`config.mk`:
```
export PLATFORM = ihp-sg13g2
export DESIGN_NAME = cache_arbiter_flat
export DESIGN_NICKNAME = d
export VERILOG_FILES = /design/src/rtl/lc3b_types.sv /design/src/rtl/cache_arbiter_if.sv /design/src/rtl/cache_arbiter.sv /design/src/flat_wrapper.sv
export SDC_FILE = /design/constraint.sdc
export NUM_CORES = 1
export LEC_CHECK = 0
export ABC_AREA = 1
export BUFFER_PORTS_ARGS = -buffer_cell sg13g2_buf_2
export CORE_AREA = 17 17 224 227
export DETAILED_ROUTE_END_ITERATION = 16
export DIE_AREA = 0 0 241 244
export HOLD_SLACK_MARGIN = 0.05
export SLEW_MARGIN = 10
export SYNTH_ARGS = -nofsm -noshare
export SYNTH_HDL_FRONTEND = slang
export SYNTH_SLANG_ARGS = --single-unit
```
`constraint.sdc`:
```
create_clock -name clk -period 1 [get_ports clk]
set_input_delay 0 -clock clk [delete_from_list [all_inputs] [get_ports clk]]
set_output_delay 0 -clock clk [all_outputs]
set_load 0.02 [all_outputs]
```
`src/rtl/lc3b_types.sv`:
```
// rtl/lc3b_types.sv - shared LC-3b word and cache-block types
package lc3b_types;
  typedef logic [15:0]  lc3b_word;
  typedef logic [127:0] lc3b_block;
endpackage

```
`src/rtl/cache_arbiter_if.sv`:
```
// rtl/cache_arbiter_if.sv - I-cache, D-cache and downstream memory bundle for cache_arbiter
interface cache_arbiter_if;
  import lc3b_types::*;

  // instruction-cache side
  logic      i_pmem_read;
  lc3b_word  i_pmem_address;
  logic      i_pmem_resp;
  lc3b_block i_pmem_rdata;

  // data-cache side
  logic      d_pmem_read;
  logic      d_pmem_write;
  lc3b_word  d_pmem_address;
  lc3b_block d_pmem_wdata;
  logic      d_pmem_resp;
  lc3b_block d_pmem_rdata;

  // shared downstream memory port
  logic      pmem_read;
  logic      pmem_write;
  lc3b_word  pmem_address;
  lc3b_block pmem_wdata;
  logic      pmem_resp;
  lc3b_block pmem_rdata;

  // arbiter view
  modport master (
    input  i_pmem_read, i_pmem_address,
    output i_pmem_resp, i_pmem_rdata,
    input  d_pmem_read, d_pmem_write, d_pmem_address, d_pmem_wdata,
    output d_pmem_resp, d_pmem_rdata,
    output pmem_read, pmem_write, pmem_address, pmem_wdata,
    input  pmem_resp, pmem_rdata
  );

  // caches and memory view
  modport slave (
    output i_pmem_read, i_pmem_address,
    input  i_pmem_resp, i_pmem_rdata,
    output d_pmem_read, d_pmem_write, d_pmem_address, d_pmem_wdata,
    input  d_pmem_resp, d_pmem_rdata,
    input  pmem_read, pmem_write, pmem_address, pmem_wdata,
    output pmem_resp, pmem_rdata
  );
endinterface

```
`src/rtl/cache_arbiter.sv`:
```
// rtl/cache_arbiter.sv - I/D cache arbiter onto one memory port; CACHE_ARBITER_RR_EN enables round-robin ties
module cache_arbiter
  import lc3b_types::*;
(
  input  logic           clk,
  input  logic           reset,
  cache_arbiter_if.master bus
);

  typedef enum logic [1:0] {
    s_idle   = 2'd0,
    s_ifetch = 2'd1,
    s_data   = 2'd2,
    s_done   = 2'd3
  } state_t;

  state_t state;
  state_t next_state;
  logic   i_req;
  logic   d_req;
  logic   pick_data;

  assign i_req = bus.i_pmem_read;
  assign d_req = bus.d_pmem_read | bus.d_pmem_write;

`ifdef CACHE_ARBITER_RR_EN
  // 1 = data cache took the previous grant; reset clears it so the first tie goes to data
  logic last_grant;

  assign pick_data = d_req & (~i_req | ~last_grant);

  // remember who was granted on every transition out of s_idle
  always_ff @(posedge clk) begin
    if (reset) begin
      last_grant <= 1'b0;
    end else if (state == s_idle && next_state == s_data) begin
      last_grant <= 1'b1;
    end else if (state == s_idle && next_state == s_ifetch) begin
      last_grant <= 1'b0;
    end
  end
`else
  assign pick_data = d_req;
`endif

  // read data is broadcast; only the resp strobe tells a cache it is the owner
  assign bus.i_pmem_rdata = bus.pmem_rdata;
  assign bus.d_pmem_rdata = bus.pmem_rdata;

  // state register
  always_ff @(posedge clk) begin
    if (reset) begin
      state <= s_idle;
    end else begin
      state <= next_state;
    end
  end

  // next-state and downstream/response muxing
  always_comb begin
    next_state       = state;
    bus.pmem_read    = 1'b0;
    bus.pmem_write   = 1'b0;
    bus.pmem_address = '0;
    bus.pmem_wdata   = '0;
    bus.i_pmem_resp  = 1'b0;
    bus.d_pmem_resp  = 1'b0;
    case (state)
      s_idle: begin
        if (pick_data) begin
          next_state = s_data;
        end else if (i_req) begin
          next_state = s_ifetch;
        end
      end
      s_ifetch: begin
        bus.pmem_read    = 1'b1;
        bus.pmem_address = bus.i_pmem_address;
        bus.i_pmem_resp  = bus.pmem_resp;
        if (bus.pmem_resp) begin
          next_state = s_done;
        end
      end
      s_data: begin
        bus.pmem_read    = bus.d_pmem_read;
        bus.pmem_write   = bus.d_pmem_write;
        bus.pmem_address = bus.d_pmem_address;
        bus.pmem_wdata   = bus.d_pmem_wdata;
        bus.d_pmem_resp  = bus.pmem_resp;
        if (bus.pmem_resp) begin
          next_state = s_done;
        end
      end
      s_done: begin
        // one dead cycle lets a cache drop its request before we look again
        next_state = s_idle;
      end
      default: begin
        next_state = s_idle;
      end
    endcase
  end

endmodule

```
`src/flat_wrapper.sv`:
```
// flat-port wrapper written by rule: the top's interface ports become plain ports
module cache_arbiter_flat import lc3b_types::*;
  (clk, reset, bus_i_pmem_read, bus_i_pmem_address, bus_i_pmem_resp, bus_i_pmem_rdata, bus_d_pmem_read, bus_d_pmem_write, bus_d_pmem_address, bus_d_pmem_wdata, bus_d_pmem_resp, bus_d_pmem_rdata, bus_pmem_read, bus_pmem_write, bus_pmem_address, bus_pmem_wdata, bus_pmem_resp, bus_pmem_rdata);
  cache_arbiter_if bus_i ();
  input  logic clk;
  input  logic reset;
  input wire logic [$bits(bus_i.i_pmem_read)-1:0] bus_i_pmem_read;
  input wire logic [$bits(bus_i.i_pmem_address)-1:0] bus_i_pmem_address;
  output wire logic [$bits(bus_i.i_pmem_resp)-1:0] bus_i_pmem_resp;
  output wire logic [$bits(bus_i.i_pmem_rdata)-1:0] bus_i_pmem_rdata;
  input wire logic [$bits(bus_i.d_pmem_read)-1:0] bus_d_pmem_read;
  input wire logic [$bits(bus_i.d_pmem_write)-1:0] bus_d_pmem_write;
  input wire logic [$bits(bus_i.d_pmem_address)-1:0] bus_d_pmem_address;
  input wire logic [$bits(bus_i.d_pmem_wdata)-1:0] bus_d_pmem_wdata;
  output wire logic [$bits(bus_i.d_pmem_resp)-1:0] bus_d_pmem_resp;
  output wire logic [$bits(bus_i.d_pmem_rdata)-1:0] bus_d_pmem_rdata;
  output wire logic [$bits(bus_i.pmem_read)-1:0] bus_pmem_read;
  output wire logic [$bits(bus_i.pmem_write)-1:0] bus_pmem_write;
  output wire logic [$bits(bus_i.pmem_address)-1:0] bus_pmem_address;
  output wire logic [$bits(bus_i.pmem_wdata)-1:0] bus_pmem_wdata;
  input wire logic [$bits(bus_i.pmem_resp)-1:0] bus_pmem_resp;
  input wire logic [$bits(bus_i.pmem_rdata)-1:0] bus_pmem_rdata;
  assign bus_i.i_pmem_read = bus_i_pmem_read;
  assign bus_i.i_pmem_address = bus_i_pmem_address;
  assign bus_i_pmem_resp = bus_i.i_pmem_resp;
  assign bus_i_pmem_rdata = bus_i.i_pmem_rdata;
  assign bus_i.d_pmem_read = bus_d_pmem_read;
  assign bus_i.d_pmem_write = bus_d_pmem_write;
  assign bus_i.d_pmem_address = bus_d_pmem_address;
  assign bus_i.d_pmem_wdata = bus_d_pmem_wdata;
  assign bus_d_pmem_resp = bus_i.d_pmem_resp;
  assign bus_d_pmem_rdata = bus_i.d_pmem_rdata;
  assign bus_pmem_read = bus_i.pmem_read;
  assign bus_pmem_write = bus_i.pmem_write;
  assign bus_pmem_address = bus_i.pmem_address;
  assign bus_pmem_wdata = bus_i.pmem_wdata;
  assign bus_i.pmem_resp = bus_pmem_resp;
  assign bus_i.pmem_rdata = bus_pmem_rdata;
  cache_arbiter u_core (.clk(clk), .reset(reset), .bus(bus_i));
endmodule
```
# Word level (Yosys, flattened, before mapping)
# Cells that the tools add are included.
totals:
  register_bits: 2
  inputBits: 294
  output_inout_bits: 404
op_classes:
  eq_ne: 5
  muxes: 10
  bitwise_logic: 1
  reduce_logical: 3
op_table:
  columns: ["operator", "count"]
  rows:
  - ["128-bit two-way mux", 1]
  - ["16-bit case mux with 2 select lines", 1]
  - ["2-bit two-way mux", 3]
  - ["2-bit case mux with 3 select lines", 1]
  - ["2-bit equality test, second input constant", 2]
  - ["1-bit two-way mux", 3]
  - ["3-bit by 2-bit inequality test with 1-bit output, second input constant", 1]
  - ["2-bit by 1-bit equality test with 1-bit output, second input constant", 1]
  - ["2-bit logical NOT", 1]
  - ["2-bit by 1-bit inequality test with 1-bit output, second input constant", 1]
  - ["1-bit case mux with 2 select lines", 1]
  - ["2-bit AND reduction", 1]
  - ["2-bit OR reduction", 1]
  - ["1-bit bitwise OR", 1]

# Longest topological paths before layout
# Gate-level depths: netlist of run 1.
logic_depth:
  word_depth: 4
  depth_mapped: 6
  mapped_depth_nobuf: 5

# Least setup slack after synthesis of run 1
# Ideal clock, no wire load.
synth_timing:
  path_type: "register to output"
  startpoint: "register u_core.state[0]"
  endpoint: "output bus_pmem_address[10]"
  arrival_ns: 0.779
  t_required_ns: 1.000
  path_slack_ns: 0.221
  path_stages_with_launch: 6
  path_buffers: 1
  cell_sequence: "dfrbpq_1 inv_1 nor2_1 inv_1 buf_2 o21ai_1"
synth_between:
  elab_chain_len: 2
  elab_cells_between_ends: 3
synth_rtl:
  columns: ["element", "line_no", "text"]
  rows:
  - ["start: declaration", "cache_arbiter.sv:17", "state_t state;"]
  - ["start signal: assignment", "cache_arbiter.sv:53", "state <= s_idle;"]
  - ["start signal: assignment", "cache_arbiter.sv:55", "state <= next_state;"]
  - ["2-bit equality test or 2-bit by 1-bit equality test with 1-bit output (tied branches)", "cache_arbiter.sv:68", "case (state)"]
  - ["16-bit case mux with 2 select lines *", "cache_arbiter.sv:68", null]
  - ["end: declaration", "flat_wrapper.sv:19", "output wire logic [$bits(bus_i.pmem_address)-1:0] bus_pmem_address;"]
# Mark *: on every way between the ends. The rest lies on a longest branch, timed or not.

# Worst setup path in the final report of run 1
layout_timing:
  startpoint: "register u_core.state[1]"
  endpoint: "output bus_pmem_address[4]"
# The elaborated chain is that of the path after synthesis.

==> flow_metrics.tcl, run 1 <==
set metrics [dict create \
    outcome "complete, no violations" \
    ant_nets 0 \
    cts_made_buffers 3 \
    port_buffers 313 \
    hold_viol 0 \
    antenna_cells 0 \
    via_per_inst 5.07 \
    layout.nets 977 \
    wl_metal3_mm 16.8 \
    die_h_microns 244 \
    dp_cells 548 \
    layout_common_cells "309 x buf_2, 129 x dlygate4sd3_1, 101 x nor2b_2, 28 x nor2b_1, 21 x inv_1" \
    largest_register "u_core.state" \
    hold_class "primary input to register" \
    clock_power_share 0.044 \
    clockBufferDepth 2 \
    skew_ns 0.000262 \
    fp.dieW_microns 241 \
    cts-root-buf "buf_8" \
    dieArea_sq_um 58800 \
    syn_inst 477 \
    drv_fanout 0 \
    top_regs "u_core.state: 2 flops" \
    synthDominantAreaCellType "buf_1" \
    drive_gt1_frac 0.661 \
    drcViolationCount 0 \
    worstPathMaxFanout 8 \
    max_slew_margin 0.886 \
    drt_iter0_markers 157 \
    path_class "register to output port" \
    setup_viol 0 \
    drv_cap 0 \
    grt_overflow 0 \
    ys_ff_latch 2 \
    nWellTaps 0 \
    required_ns 1.00 \
    synth_top_cell_area_share 0.427 \
    place_area_sq_um 5350 \
    gp_congestion 0.611 \
    area_growth_pct 80.1 \
    grt_pass1_wl_mm 41.8 \
    via_count 3456 \
    insertion_delay_ns 0.12 \
    htreeDepth 1 \
    ys_warn_count 1 \
    cts.sinks 2 \
    combPwrFrac 0.927 \
    period_needed_ns 0.960 \
    synth.distinct_cells 19 \
    tns_ns 0 \
    clk_pin_slew_worst_paths_ns 0.02 \
    power_frac_seq 0.029 \
    grt_usage 0.0706 \
    cp-start-kind "register" \
    ir_drop_mv 13.3 \
    grt_pass1_vias 3542 \
    p_total_mw 6.17 \
    postSynthAreaPerCell_sq_um 9.12 \
    metal2Wirelength_mm 18.1 \
    stdcell_count 681 \
    mostFrequentLayoutCell "buf_2" \
    worstPathArrival_ns 0.96 \
    end_kind "output port" \
    worst_slew_pin_slew_ns 0.285 \
    rsz0062_at_grt "true" \
    antenna_found_initial 2 \
    power.internal_mw 2.76 \
    final_max_slew_viol_count 0 \
    cts_tree "done" \
    rows 55 \
    grt_max_degree 9 \
    fmax_mhz 1040 \
    ys_seq_area_frac 0.0225 \
    period_share 0.960 \
    post-dp-hpwl_mm 27.8 \
    largest_reg_flops 2 \
    synthTopCellsByArea "buf_1 43%, nor2b_2 29%, nor2b_1 6.3%" \
    routed_wl_mm 35.6 \
    wl_metal4_microns 578 \
    detail_route.first_pass.iterations 4 \
    power_density_nw_per_um2 788 \
    ios 698 \
    initial_core_util 0.101 \
    design_area_sq_um 7830 \
    switchingPower_mw 3.41 \
    switching_share 0.552 \
    utilization 0.182 \
    syn_area_sq_um 4350 \
    wire_per_inst_microns 52.2 \
    coreArea_sq_um 42900 \
    p_leak_nw 2270 \
]
-- cell usage after synthesis --
| cell type | count |
|---|---|
| buf_1 | 256 |
| nor2b_2 | 99 |
| nor2b_1 | 30 |
| inv_1 | 22 |
| nand2_1 | 20 |
| o21ai_1 | 17 |
| buf_8 | 11 |
| buf_2 | 5 |
| nor2_1 | 4 |
| a21oi_1 | 2 |
| dfrbpq_1 | 2 |
| nor2_2 | 2 |
| a21o_1 | 1 |
| a22oi_1 | 1 |
| and2_1 | 1 |
| inv_2 | 1 |
| nand3_1 | 1 |
| tiehi | 1 |
| xor2_1 | 1 |
-- cells by family (layout without fill, tap and decap cells) --
| family | count (synthesis) | after routing | share of synthesized area |
|---|---|---|---|
| XOR/XNOR | 1 | 1 | 0.00334 |
| buffers and inverters | 295 | 498 | 0.526 |
| AO/OA/AOI/OAI | 21 | 21 | 0.0450 |
| AND/OR/NAND/NOR | 157 | 157 | 0.401 |
| other | 1 | 2 | 0.00167 |
| flip-flops | 2 | 2 | 0.0225 |
-- power by group through the flow --
stage | clock [mW] | combinational (mW) | sequential [mW]
3_5_place_dp | 0 | 4.60 | 0.178
4_1_cts | 0.271 | 5.29 | 0.181
3_3_place_gp | 0 | 4.56 | 0.177
5_1_grt | 0.280 | 6.08 | 0.184
6_report | 0.269 | 5.72 | 0.181
2_1_floorplan | 0 | 3.25 | 0.183
-- layer usage --
layer,track usage,up-vias,part of all wire
Metal4,0.00181,6,0.016
Metal2,0.158,1765,0.51
Metal3,0.125,113,0.47
Metal5,0.000413,-,0.0012
Metal1,-,1572,-
-- final cells by class --
cell class / count / area [sq um]
inverters: 23 / 132
flip-flops and latches: 2 / 99.8
clock buffers: 3 / 70.8
multi-input cells: 179 / 1960
fillers: 3130 / 35100
repair buffers: 472 / 5550
tie cells: 2 / 14.5
-- worst paths after layout --
path	start	end	slack, ns	cells past startpoint
hold reg to reg	u_core.state[0]$_SDFFE_PP0P_	u_core.state[0]$_SDFFE_PP0P_	0.37	2
hold / removal	bus_i_pmem_read	u_core.state[1]$_SDFFE_PP0P_	0.21	6
setup / recovery	u_core.state[1]$_SDFFE_PP0P_	bus_pmem_address[4]	0.04	6
setup reg to reg	u_core.state[1]$_SDFFE_PP0P_	u_core.state[1]$_SDFFE_PP0P_	0.20	6
-- per-stage QoR --
stage / worst slack, ns / hold slack, ns
6_report: 0.0400 / 0.209
4_1_cts: 0.0105 / 0.00454
5_1_grt: -0.0256 / 0.220
2_1_floorplan: 0.221 / 0.0527
3_3_place_gp: 0.0568 / 0.000108
3_5_place_dp: 0.0259 / 0.000108
-- critical path: stages (launching register included) --
cell and delay, ns:
dfrbpq_1 0.17, buf_2 0.10, nor2_2 0.09, inv_2 0.06
buf_2 0.13, o21ai_1 0.16, buf_2 0.15
-- what timing repair did --
item | CTS | global route
pin swaps | 2 | 2
setup buffers | 1 | 0
hold buffers | 111 | 18
gates resized for setup | 11 | 38
setup endpoints to repair | 121 | 105
endpoints found under the hold margin | 257 | 36
Power figures use the tool's default switching activity.
==> run 2: changes to the inputs <==
Settings changed: BUFFER_PORTS_ARGS -buffer_cell sg13g2_buf_2 to not set, CORE_AREA 17 17 224 227 to 17 17 220 223, DIE_AREA 0 0 241 244 to 0 0 237 240, DONT_BUFFER_PORTS set to 1.
==> flow_metrics.tcl, run 2 (synthesis results as in run 1) <==
set metrics [dict create \
    worstPathMaxFanout 8 \
    layout_common_cells "129 x dlygate4sd3_1, 101 x nor2b_2, 61 x buf_8, 28 x nor2b_1, 24 x buf_2" \
    cts.sinks 2 \
    area_growth_pct 45.3 \
    layout.nets 749 \
    rows 53 \
    largest_reg_flops 2 \
    fp.dieW_microns 237 \
    ant_nets 0 \
    mostFrequentLayoutCell "dlygate4sd3_1" \
    grt_usage 0.0774 \
    holdWs_ns 0.0892 \
    ios 698 \
    cts_made_buffers 3 \
    cp-start-kind "register" \
    period_needed_ns 0.954 \
    clockBufferDepth 2 \
    outcome "complete, no violations" \
    post-dp-hpwl_mm 30.8 \
    power_density_nw_per_um2 957 \
    setup_viol 0 \
    use_metal2 0.158 \
    top_regs "u_core.state: 2 flops" \
    drive_gt1_frac 0.448 \
    hold_class "primary input to output port" \
    path_class "register to output port" \
    end_kind "output port" \
    final_max_slew_viol_count 0 \
    grt_pass1_wl_mm 42.6 \
    insertion_delay_ns 0.12 \
    worstPathArrival_ns 0.95 \
    hold_viol 0 \
    place_area_sq_um 4000 \
    largest_register "u_core.state" \
    skew_ns 0.0000324 \
    via_count 2693 \
    dieArea_sq_um 56900 \
    routed_wl_mm 38.0 \
    initial_core_util 0.107 \
    htreeDepth 1 \
    grt_max_degree 9 \
    via_per_inst 5.89 \
    top_usage_layer "Metal2" \
    drt_iter0_markers 167 \
    p_leak_nw 2220 \
    utilization 0.156 \
    p_total_mw 6.05 \
    grt_overflow 0 \
    drv_cap 0 \
    grt_use_metal3 0.149 \
    gp_congestion 0.621 \
    coreArea_sq_um 40600 \
    tns_ns 0 \
    drcViolationCount 0 \
    nWellTaps 0 \
    die_h_microns 240 \
    clk_pin_slew_worst_paths_ns 0.02 \
    required_ns 1.00 \
    port_buffers 0 \
    drv_fanout 0 \
    antenna_found_initial 7 \
    rsz0062_at_grt "true" \
    cts_tree "done" \
    ir_drop_mv 8.65 \
    fmax_mhz 1050 \
    grt_pass1_vias 2767 \
    max_slew_margin 0.888 \
    design_area_sq_um 6320 \
    wire_per_inst_microns 83.2 \
    grtUsagemetal4 0.00352 \
    period_share 0.954 \
    worst_slew_pin_slew_ns 0.281 \
    cts-root-buf "buf_8" \
    detail_route.first_pass.iterations 4 \
]
==> run 2: changes by cell type in the layout (fill, tap and decap cells not counted), sizes merged <==
cell | before | now
antennanp | 0 | 4
buf | 346 | 118
==> run 2: power by group <==
part,switching (mW),internal (mW)
clock network,0.0485,0.219
registers,0.0222,0.161
logic,3.25,2.35
==> run 2: critical path, stage by stage, from the launching register on <==
cell and delay, ns:
dfrbpq_2 0.20, nor2_2 0.09, inv_4 0.06, buf_8 0.08
buf_8 0.08, buf_2 0.13, nor2b_2 0.09, buf_8 0.10
==> run 2: what timing repair did <==
action	CTS	global route
hold buffers	101	28
resized for setup	15	17
setup buffers	0	1
pin swaps	1	2
endpoints found under the setup margin	86	99
endpoints found under the hold margin	258	56
==> run 2: per-layer routing <==
| metal | part of all wire | wire, microns |
|---|---|---|
| Metal3 | 0.51 | 19500 |
| Metal2 | 0.48 | 18200 |
| Metal4 | 0.0084 | 320 |
| Metal5 | 0.0011 | 43 |
==> run 2: layout make-up <==
type / instances / area, sq um
fill: 2990 / 34300
clock buffer: 3 / 70.8
timing repair buffer: 244 / 4020
sequential: 2 / 99.8
tie: 2 / 14.5
inverter: 23 / 131
multi-input combinational: 179 / 1960
antenna: 4 / 21.8
==> run 2: stage by stage <==
| stage | cells | worst slack (ns) |
|---|---|---|
| finish | 457 | 0.0465 |
| global route | 454 | -0.0470 |
| CTS | 424 | -0.0196 |
| detailed placement | 320 | -0.130 |
| global placement | 319 | 0.0842 |
| floorplan | 478 | 0.221 |
==> run 2: final timing paths <==
kind | startpoint | endpoint | slack [ns] | depth (start not counted)
worst max-delay path | u_core.state[0]$_SDFFE_PP0P_ | bus_pmem_wdata[64] | 0.05 | 7
worst min-delay path | bus_d_pmem_wdata[103] | bus_pmem_wdata[103] | 0.09 | 1
worst max register to register | u_core.state[1]$_SDFFE_PP0P_ | u_core.state[1]$_SDFFE_PP0P_ | 0.19 | 6
worst min register to register | u_core.state[0]$_SDFFE_PP0P_ | u_core.state[0]$_SDFFE_PP0P_ | 0.36 | 2
==> run 3: changes to the inputs <==
Clock period 1 ns to 1.1 ns, I/O delays scaled along.
==> flow_metrics.tcl, run 3 (synthesis results as in run 1) <==
set metrics [dict create \
    rsz0062_at_grt "false" \
    final_max_slew_viol_count 0 \
    r2r-start "u_core.state[1]$_SDFFE_PP0P_" \
    grt_pass1_wl_mm 42.6 \
    via_count 2676 \
    via_per_inst 6.12 \
    cts_tree "done" \
    rows 53 \
    worst_slew_pin_slew_ns 0.308 \
    worstPathMaxFanout 8 \
    r2r_end "u_core.state[1]$_SDFFE_PP0P_" \
    die_h_microns 240 \
    largest_register "u_core.state" \
    endpoint "bus_pmem_address[2]" \
    antenna_found_initial 5 \
    drcViolationCount 0 \
    fp.dieW_microns 237 \
    mostFrequentLayoutCell "dlygate4sd3_1" \
    path_class "register to output port" \
    grt_max_degree 9 \
    ant_nets 0 \
    fmax_mhz 984 \
    cts-root-buf "buf_8" \
    detail_route.first_pass.iterations 4 \
    drive_gt1_frac 0.438 \
    drv_fanout 0 \
    initial_core_util 0.107 \
    period_share 0.924 \
    layout.nets 732 \
    power_density_nw_per_um2 872 \
    tns_ns 0 \
    period_needed_ns 1.02 \
    fin_ws_ns 0.0841 \
    nWellTaps 0 \
    setup_viol 0 \
    wl_metal3_mm 19.3 \
    port_buffers 0 \
    dieArea_sq_um 56900 \
    cts_made_buffers 3 \
    grt_usage 0.0775 \
    clockBufferDepth 2 \
    grt_overflow 0 \
    worstSetupStartpoint "u_core.state[0]$_SDFFE_PP0P_" \
    reg2regPathDepth 6 \
    cp-start-kind "register" \
    max_slew_margin 0.877 \
    gp_congestion 0.622 \
    routed_wl_mm 38.0 \
    largest_reg_flops 2 \
    required_ns 1.10 \
    area_growth_pct 40.6 \
    ios 698 \
    grt_pass1_vias 2730 \
    dpl_worst_slack_ns 0.0920 \
    outcome "complete, no violations" \
    coreArea_sq_um 40600 \
    post-dp-hpwl_mm 30.8 \
    layout_common_cells "129 x dlygate4sd3_1, 102 x nor2b_2, 60 x buf_8, 27 x nor2b_1, 21 x inv_1" \
    cts.sinks 2 \
    utilization 0.151 \
    metal2Wirelength_mm 18.2 \
    p_leak_nw 2230 \
    reg2reg_slack_ns 0.22 \
    drv_cap 0 \
    wl_metal4_microns 372 \
    stdcell_count 437 \
    ir_drop_mv 8.76 \
    end_kind "output port" \
    skew_ns 0.0000631 \
    postCtsSetupRepairBufs 0 \
    hold_viol 0 \
    clk_pin_slew_worst_paths_ns 0.02 \
    wire_per_inst_microns 86.9 \
    top_regs "u_core.state: 2 flops" \
    dp_cells 304 \
    worstPathArrival_ns 1.02 \
    insertion_delay_ns 0.12 \
    drt_iter0_markers 143 \
    hold_class "primary input to output port" \
    htreeDepth 1 \
]
-- run 3: cell count changes in the layout (fill, tap and decap cells not counted), moves of 3 or more --
cell       previous run  this run
buf_4                12         6
buf_1                21        16
buf_2                24        19
antennanp             4         1
-- run 3: worst min-delay path by stage --
stage / start / end / depth (start not counted)
final: bus_d_pmem_wdata[36] / bus_pmem_wdata[36] / 1
after global routing: bus_d_pmem_wdata[72] / bus_pmem_wdata[72] / 1
after global placement: bus_pmem_rdata[11] / bus_d_pmem_rdata[11] / 0
after CTS: bus_pmem_rdata[65] / bus_i_pmem_rdata[65] / 0
after floorplan: reset / u_core.state[1]$_SDFFE_PP0P_ / 1
after detailed placement: bus_pmem_rdata[11] / bus_d_pmem_rdata[11] / 0
-- run 3: layout make-up --
cell class	count	area (sq um)
inverters	23	132
fillers	2991	34500
multi-input cells	179	1960
flip-flops and latches	2	98.0
clock buffers	3	70.8
tie cells	2	14.5
diodes	1	5.44
repair buffers	227	3830
-- run 3: through the flow --
step | hold WS [ns] | area [sq um] | power (mW)
final | 0.0897 | 6110 | 5.33
after global routing | 0.0915 | 6110 | 5.63
after CTS | 0.000955 | 5600 | 5.16
after detailed placement | 0.000108 | 3880 | 4.40
after global placement | 0.000108 | 3880 | 4.33
after floorplan | 0.0527 | 4360 | 3.12
-- run 3: power breakdown --
part           switching, mW  total [mW]  internal, mW
registers             0.0112       0.154         0.143
logic                   2.97        4.93          1.96
clock network         0.0394       0.240         0.199
total                   3.02        5.33          2.30
-- run 3: critical path, stage by stage, from the launching register on --
cell and delay (ns):
dfrbpq_1 0.19, buf_2 0.10, inv_1 0.05, nor2_1 0.10
inv_2 0.07, buf_4 0.11, o21ai_1 0.14, buf_2 0.14
-- run 3: what timing repair did --
| action | 4_1_cts | 5_1_grt |
|---|---|---|
| endpoints found under the setup margin | 16 | 47 |
| pin swaps | 0 | 2 |
| hold buffers | 101 | 28 |
| resized for setup | 1 | 16 |
| endpoints found under the hold margin | 258 | 56 |
-- run 3: layer usage --
metal | track usage | share of wire
Metal2 | 0.162 | 0.48
Metal3 | 0.148 | 0.51
Metal4 | 0.000299 | 0.0098
Metal5 | 0 | 0.0020
